$ cat src/rtl/adc_axis_capture.sv
// Generic synchronous FIFO with registered storage; read data is the head entry.
// Latency: a write is visible at the head one cycle later; no write-to-read bypass.
// Backpressure: caller gates writes on full (or full with a same-cycle read) and reads on empty.
module adc_axis_fifo #(
    parameter int W     = 8,
    parameter int DEPTH = 16
) (
    input  logic         clk,
    input  logic         rst_n,
    input  logic         wr_vld,
    input  logic [W-1:0] wr_dat,
    input  logic         rd_rdy,
    output logic [W-1:0] rd_dat,
    output logic         empty,
    output logic         full
);
    localparam int AW = $clog2(DEPTH);
    localparam logic [AW:0] PTR_ONE = (AW+1)'(1);

    logic [W-1:0] mem_q [DEPTH];
    logic [AW:0]  wr_ptr_q, wr_ptr_d;
    logic [AW:0]  rd_ptr_q, rd_ptr_d;

    always_comb begin
        wr_ptr_d = wr_vld ? wr_ptr_q + PTR_ONE : wr_ptr_q;
        rd_ptr_d = rd_rdy ? rd_ptr_q + PTR_ONE : rd_ptr_q;
    end

    always_ff @(posedge clk or negedge rst_n) begin
        if (!rst_n) begin
            wr_ptr_q <= '0;
            rd_ptr_q <= '0;
        end else begin
            wr_ptr_q <= wr_ptr_d;
            rd_ptr_q <= rd_ptr_d;
        end
    end

    always_ff @(posedge clk) begin
        if (wr_vld) mem_q[wr_ptr_q[AW-1:0]] <= wr_dat;
    end

    assign rd_dat = mem_q[rd_ptr_q[AW-1:0]];
    assign empty  = (wr_ptr_q == rd_ptr_q);
    assign full   = (wr_ptr_q[AW] != rd_ptr_q[AW]) && (wr_ptr_q[AW-1:0] == rd_ptr_q[AW-1:0]);
endmodule

// ADC word stream capture with decimation into fixed-length AXI4-Stream frames.
// Latency: a sample accepted in cycle c is presented on axis_tvalid in cycle c+2.
// Backpressure: FIFO plus output register absorb stalls; kept samples arriving while full are dropped.
module adc_axis_capture #(
    parameter int  NUM_CH     = 2,
    parameter int  SAMPLE_W   = 8,
    parameter int  FRAME_LEN  = 1024,
    parameter int  FIFO_DEPTH = 16,
    parameter int  WARMUP_CYC = 64,
    localparam int DATA_W     = NUM_CH * SAMPLE_W,
    localparam int TDATA_W    = 8 * ((DATA_W + 7) / 8)
) (
    input  logic                 axis_aclk,
    input  logic                 axis_aresetn,
    input  logic                 adc_valid,
    input  logic [DATA_W-1:0]    adc_data,
    output logic                 adc_pdn,
    input  logic                 cfg_start,
    input  logic                 cfg_stop,
    input  logic                 cfg_mode,
    input  logic [7:0]           cfg_decim,
    output logic                 axis_tvalid,
    input  logic                 axis_tready,
    output logic [TDATA_W-1:0]   axis_tdata,
    output logic [TDATA_W/8-1:0] axis_tkeep,
    output logic                 axis_tlast,
    output logic                 stat_busy,
    output logic                 stat_overflow,
    output logic [15:0]          stat_frames
);
    localparam logic [1:0] ST_IDLE    = 2'd0;
    localparam logic [1:0] ST_WARMUP  = 2'd1;
    localparam logic [1:0] ST_CAPTURE = 2'd2;
    localparam logic [1:0] ST_DRAIN   = 2'd3;

    localparam int          WARM_W    = $clog2(WARMUP_CYC + 1);
    localparam logic [WARM_W-1:0] WARM_LAST = WARM_W'(WARMUP_CYC - 1);
    localparam logic [15:0] LAST_IDX  = 16'(FRAME_LEN - 1);

    typedef struct packed {
        logic              last;
        logic [DATA_W-1:0] dat;
    } beat_t;

    logic [1:0]         state_q, state_d;
    logic               pdn_q, pdn_d;
    logic               mode_q, mode_d;
    logic [7:0]         decim_q, decim_d;
    logic [7:0]         decim_cnt_q, decim_cnt_d;
    logic [15:0]        sample_cnt_q, sample_cnt_d;
    logic [WARM_W-1:0]  warm_cnt_q, warm_cnt_d;
    logic               stop_q, stop_d;
    logic               ovf_q, ovf_d;
    logic [15:0]        frames_q, frames_d;
    logic               out_vld_q, out_vld_d;
    logic               out_last_q, out_last_d;
    logic [TDATA_W-1:0] out_dat_q, out_dat_d;

    logic  fifo_wr_vld, fifo_rd_rdy, fifo_empty, fifo_full;
    beat_t fifo_wr_dat, fifo_rd_dat;
    logic  hs, kept;

    adc_axis_fifo #(
        .W     ($bits(beat_t)),
        .DEPTH (FIFO_DEPTH)
    ) u_fifo (
        .clk    (axis_aclk),
        .rst_n  (axis_aresetn),
        .wr_vld (fifo_wr_vld),
        .wr_dat (fifo_wr_dat),
        .rd_rdy (fifo_rd_rdy),
        .rd_dat (fifo_rd_dat),
        .empty  (fifo_empty),
        .full   (fifo_full)
    );

    always_comb begin
        state_d      = state_q;
        mode_d       = mode_q;
        decim_d      = decim_q;
        decim_cnt_d  = decim_cnt_q;
        sample_cnt_d = sample_cnt_q;
        warm_cnt_d   = warm_cnt_q;
        stop_d       = stop_q;
        ovf_d        = ovf_q;
        frames_d     = frames_q;
        out_vld_d    = out_vld_q;
        out_last_d   = out_last_q;
        out_dat_d    = out_dat_q;
        kept         = 1'b0;
        fifo_wr_vld  = 1'b0;
        fifo_wr_dat  = '{last: (sample_cnt_q == LAST_IDX), dat: adc_data};
        hs           = out_vld_q && axis_tready;
        fifo_rd_rdy  = !fifo_empty && (!out_vld_q || axis_tready);

        if (hs && out_last_q) frames_d = frames_q + 16'd1;

        case (state_q)
            ST_IDLE: begin
                stop_d = 1'b0;
                if (cfg_start) begin
                    mode_d       = cfg_mode;
                    decim_d      = cfg_decim;
                    ovf_d        = 1'b0;
                    sample_cnt_d = '0;
                    decim_cnt_d  = '0;
                    warm_cnt_d   = '0;
                    state_d      = ST_WARMUP;
                end
            end
            ST_WARMUP: begin
                if (warm_cnt_q == WARM_LAST) state_d = ST_CAPTURE;
                else warm_cnt_d = warm_cnt_q + 1'b1;
            end
            ST_CAPTURE: begin
                if (cfg_stop) stop_d = 1'b1;
                if (adc_valid) begin
                    kept        = (decim_cnt_q == 8'd0);
                    decim_cnt_d = (decim_cnt_q == decim_q) ? 8'd0 : decim_cnt_q + 8'd1;
                end
                // A same-cycle read frees a slot, so a full FIFO still accepts the write.
                if (kept) begin
                    if (fifo_full && !fifo_rd_rdy) begin
                        ovf_d = 1'b1;
                    end else begin
                        fifo_wr_vld = 1'b1;
                        if (fifo_wr_dat.last) begin
                            sample_cnt_d = '0;
                            if (!mode_q || stop_q || cfg_stop) state_d = ST_DRAIN;
                        end else begin
                            sample_cnt_d = sample_cnt_q + 16'd1;
                        end
                    end
                end
            end
            ST_DRAIN: begin
                // With no further writes, a tagged beat leaving an empty FIFO is the final one.
                if (hs && out_last_q && fifo_empty) state_d = ST_IDLE;
            end
            default: state_d = ST_IDLE;
        endcase

        pdn_d = (state_d == ST_IDLE) || (state_d == ST_DRAIN);

        if (fifo_rd_rdy) begin
            out_vld_d  = 1'b1;
            out_last_d = fifo_rd_dat.last;
            out_dat_d  = TDATA_W'(fifo_rd_dat.dat);
        end else if (hs) begin
            out_vld_d  = 1'b0;
            out_last_d = 1'b0;
        end
    end

    always_ff @(posedge axis_aclk or negedge axis_aresetn) begin
        if (!axis_aresetn) begin
            state_q      <= ST_IDLE;
            pdn_q        <= 1'b1;
            mode_q       <= 1'b0;
            decim_q      <= '0;
            decim_cnt_q  <= '0;
            sample_cnt_q <= '0;
            warm_cnt_q   <= '0;
            stop_q       <= 1'b0;
            ovf_q        <= 1'b0;
            frames_q     <= '0;
            out_vld_q    <= 1'b0;
            out_last_q   <= 1'b0;
            out_dat_q    <= '0;
        end else begin
            state_q      <= state_d;
            pdn_q        <= pdn_d;
            mode_q       <= mode_d;
            decim_q      <= decim_d;
            decim_cnt_q  <= decim_cnt_d;
            sample_cnt_q <= sample_cnt_d;
            warm_cnt_q   <= warm_cnt_d;
            stop_q       <= stop_d;
            ovf_q        <= ovf_d;
            frames_q     <= frames_d;
            out_vld_q    <= out_vld_d;
            out_last_q   <= out_last_d;
            out_dat_q    <= out_dat_d;
        end
    end

    assign adc_pdn       = pdn_q;
    assign axis_tvalid   = out_vld_q;
    assign axis_tdata    = out_dat_q;
    assign axis_tlast    = out_last_q;
    assign axis_tkeep    = {(TDATA_W/8){out_vld_q}};
    assign stat_busy     = (state_q != ST_IDLE);
    assign stat_overflow = ovf_q;
    assign stat_frames   = frames_q;
endmodule

$ cat config.mk
export PLATFORM = ihp-sg13g2
export DESIGN_NAME = adc_axis_capture
export DESIGN_NICKNAME = d
export VERILOG_FILES = /design/src/rtl/adc_axis_capture.sv
export SDC_FILE = /design/constraint.sdc
export NUM_CORES = 1
export LEC_CHECK = 0
export BUFFER_PORTS_ARGS = -buffer_cell sg13g2_buf_2
export CORE_MARGIN = 24
export CORE_UTILIZATION = 45
export CTS_BUF_LIST = sg13g2_buf_4 sg13g2_buf_8
export CTS_CLUSTER_SIZE = 4
export DETAILED_ROUTE_END_ITERATION = 8
export PLACE_DENSITY_LB_ADDON = 0.05
export SKIP_LAST_GASP = 1
export SLEW_MARGIN = 20
export SYNTH_ARGS = -nofsm -noshare
export SYNTH_HDL_FRONTEND = slang
export SYNTH_SLANG_ARGS = --single-unit
export TNS_END_PERCENT = 50
$ cat constraint.sdc
create_clock -name axis_aclk -period 4.9 [get_ports axis_aclk]
set_clock_uncertainty 0.15 [all_clocks]
set_input_delay 0.98 -clock axis_aclk [delete_from_list [all_inputs] [get_ports axis_aclk]]
set_output_delay 0.98 -clock axis_aclk [all_outputs]
set_load 0.05 [all_outputs]
==> impl_metrics.toml <==
[die]
num_rows = 68
taps = 0
initial_core_util_pct = 45.7
die_area_um2 = 95300
dieWidth_um = 309
die_y_um = 309
ios = 70
core_area_um2 = 67000

[timing]
timing_hold_violations_final = 0
post-route-period-util_pct = 61.7
slew_violations = 0
setup_viol = 0
layout_min_cycle_time_ns = 3.02
maxClockFrequency_mhz = 331
holdWs_ns = 0.136
slew_headroom_pct = 56.7
rsz0062_at_grt = "false"
worstMarginPinSlew_ns = 1.09
drv_fanout = 1
tns_ns = 0

[pwr]
seqPwrFrac_pct = 53.3
intPower_uw = 8530
ir_drop_uv = 3410
leakage_uw = 2.19
p_clk_share_pct = 24.1
combPwrFrac_pct = 22.6
power.switching_uw = 2190
cellPowerDensity_nw_per_um2 = 303
switching_share_pct = 20.5

[yosys]
synth.area.mux_share_pct = 28.3
ys_seq_area_share_pct = 57.8
synthTopCellsByArea = "dfrbpq_1 (58%), mux2_1 (18%), mux4_1 (10%), buf_8 (2.2%), buf_1 (1.4%)"
synthSimpleGateAreaFrac_pct = 5.08
synth_top_area_share_pct = 57.8
synth_comb_area_leader = "multiplexers"
synthesis.instances = 1143
avgSynthCellArea_um2 = 26.8
yosysTopAreaCell = "dfrbpq_1"
synth-compound-area-share_pct = 1.28
netlist_area_um2 = 30600
yosysWarnings = 1
synth.distinct_cells = 34
ys_seq_elements = 361
synthXorXnorAreaFrac_pct = 2.42

[finish]
fin_area_um2 = 35400
antenna_cells = 0
utilization_pct = 52.8
fillCellCount = 3530
finalNonFillerCells = 1608
syn_to_final_growth_pct = 15.6
nets = 1634
drive_above_1_share_pct = 12.3

[route]
drc = 0
ant_nets = 0
routed-via-count = 9596
wl_per_cell_um = 33.0
dr.pass1.iters = 4
routed_wl_mm = 53.0
drt_iter0_drc = 344
via_per_inst = 5.97

[global_routing]
grt_pass1_wl_mm = 80.5
grt_pass1_vias = 10802
grt_util_all_layers_pct = 7.41
grt-ovfl-total = 0
antenna_found_initial = 0
grt_max_degree = 17

[run_status]
violations = "max-fanout violations"
status = "finished, violations left"

[clocking]
numCtsBuffers = 108
root_buffer = "buf_8"
htree_levels = 4
postCtsResizedCells = 0
cts_hold_buf = 0
clk_pin_slew_ns = 0.02
clk_latency_ns = 0.35
cts_tree = "built"
clock_sinks = 361
cts_setup_buffers = 0
clk_path_buf_depth = 3

[place]
dpl.cell_count = 1493
finalWeightedCongestion = 0.467
dp_hpwl_mm = 38.7
portBuffers = 69
place_area_um2 = 32700

[setup_path]
reg2regPathDepth = 7
cp_max_fo = 7
path_class = "in2reg"
crit_chain = "buf_2 -> inv_1 -> nor3_1 -> and3_1 -> nand2_2 -> nor4_1 -> buf_1 -> mux2_1"
cp.required_ns = 4.98
start_kind = "input pin"
r2r-start = "u_fifo.rd_ptr_q[0]$_DFFE_PN0P_"
max_stage_delay_ns = 0.87
end_kind = "flip-flop"
cp_slowest_cell = "nor4_1"
timing.rr.end = "axis_tdata[10]$_DFFE_PN0P_"
rrSetupSlack_ns = 2.18
cp.arrival_ns = 3.10

[hold_path]
hold_path_startpoint = "u_fifo.wr_ptr_q[4]$_DFFE_PN0P_"
min_to = "u_fifo.wr_ptr_q[4]$_DFFE_PN0P_"
hold_path.class = "reg2reg"
hold_path_depth = 1

[flow_run]
max_cap_violations = 0
## synthesized netlist by cell type (all sizes together)
master	instances
nor2b	2
a21oi	12
dfrbpq	361
nand3b	3
xor2	24
and2	9
mux4	84
nor4	9
inv	23
or2	6
or4	2
nor3	16
buf	117
xnor2	27
nand2	28
a21o	3
tiehi	1
a22oi	5
or3	3
nand4	17
nor2	34
and4	4
o21ai	21
mux2	301
and3	2
nand3	20
nand2b	9
## worst max path at each step
stage / from / to / slack [ns] / cells after the start
global placement: adc_valid / u_fifo.mem_q[12][4]$_DFFE_PP_ / 1.54 / 8
global route: adc_valid / u_fifo.mem_q[12][6]$_DFFE_PP_ / 1.74 / 8
floorplan: adc_valid / u_fifo.mem_q[5][10]$_DFFE_PP_ / 2.62 / 10
finish: adc_valid / u_fifo.mem_q[12][9]$_DFFE_PP_ / 1.88 / 8
detailed placement: adc_valid / u_fifo.mem_q[12][15]$_DFFE_PP_ / 1.54 / 8
CTS: adc_valid / u_fifo.mem_q[12][9]$_DFFE_PP_ / 1.92 / 8
## placed cells by master (no fill, tap or decap), drive strengths merged, types with 21 or more instances in the layout
master and n:
dfrbpq 361, buf 309, xor2 24, mux2 301, tiehi 272, nor2 34, nand2 28, o21ai 21
mux4 84, inv 25, xnor2 27
## final cells by class
class,instances,area (um2),area share (%)
Clock buffer,113,2670,7.54
Clock inverter,2,12.7,0.0359
Inverter,23,127,0.359
Multi-Input combinational cell,641,11300,32.1
Sequential cell,361,17700,50.0
Tie cell,272,1970,5.58
Timing Repair Buffer,196,1550,4.40
## sequential cells by signal (all words and copies together), names as in the netlist
register,cells
decim_q,8
u_fifo.rd_ptr_q,5
decim_cnt_q,8
axis_tdata,16
sample_cnt_q,16
u_fifo.mem_q,272
adc_pdn,1
stat_overflow,1
mode_q,1
stop_q,1
warm_cnt_q,7
state_q,2
stat_frames,16
axis_tvalid,1
axis_tlast,1
u_fifo.wr_ptr_q,5
## logic make-up after synthesis
| group | after synthesis |
|---|---|
| AOI/OAI and AO/OA | 41 |
| DFF | 361 |
| muxes | 385 |
| buffers and inverters | 140 |
| and+or+nand+nor | 164 |
| xor gates and xnor gates | 51 |
| other | 1 |
## power groups by stage
stage,combinational (uW),clock [uW],sequential (uW)
floorplan,2030,0,5660
global placement,2430,0,5750
detailed placement,2450,0,5760
CTS,2460,2610,5720
global route,2620,2750,5800
finish,2430,2580,5710
## through the flow
step                      setup slack, ns  power (uW)
after global routing                 1.74       11200
after global placement               1.54        8180
after floorplan                      2.62        7690
after CTS                            1.92       10800
after detailed placement             1.54        8200
final                                1.88       10700
## layer usage
layer	up-vias	track usage [%]	routed length [um]
Metal1	5170	-	-
Metal2	4382	16.4	26500
Metal3	44	13.5	26400
Metal4	0	0	213
Metal5	-	0	0
## critical path: cells and delay by family
family / cells / cell delay [ns]
muxes: 1 / 0.21
and+or+nand+nor: 4 / 1.41
buffers and inverters: 3 / 0.49
Note: power is estimated with default switching activity, not from simulation.
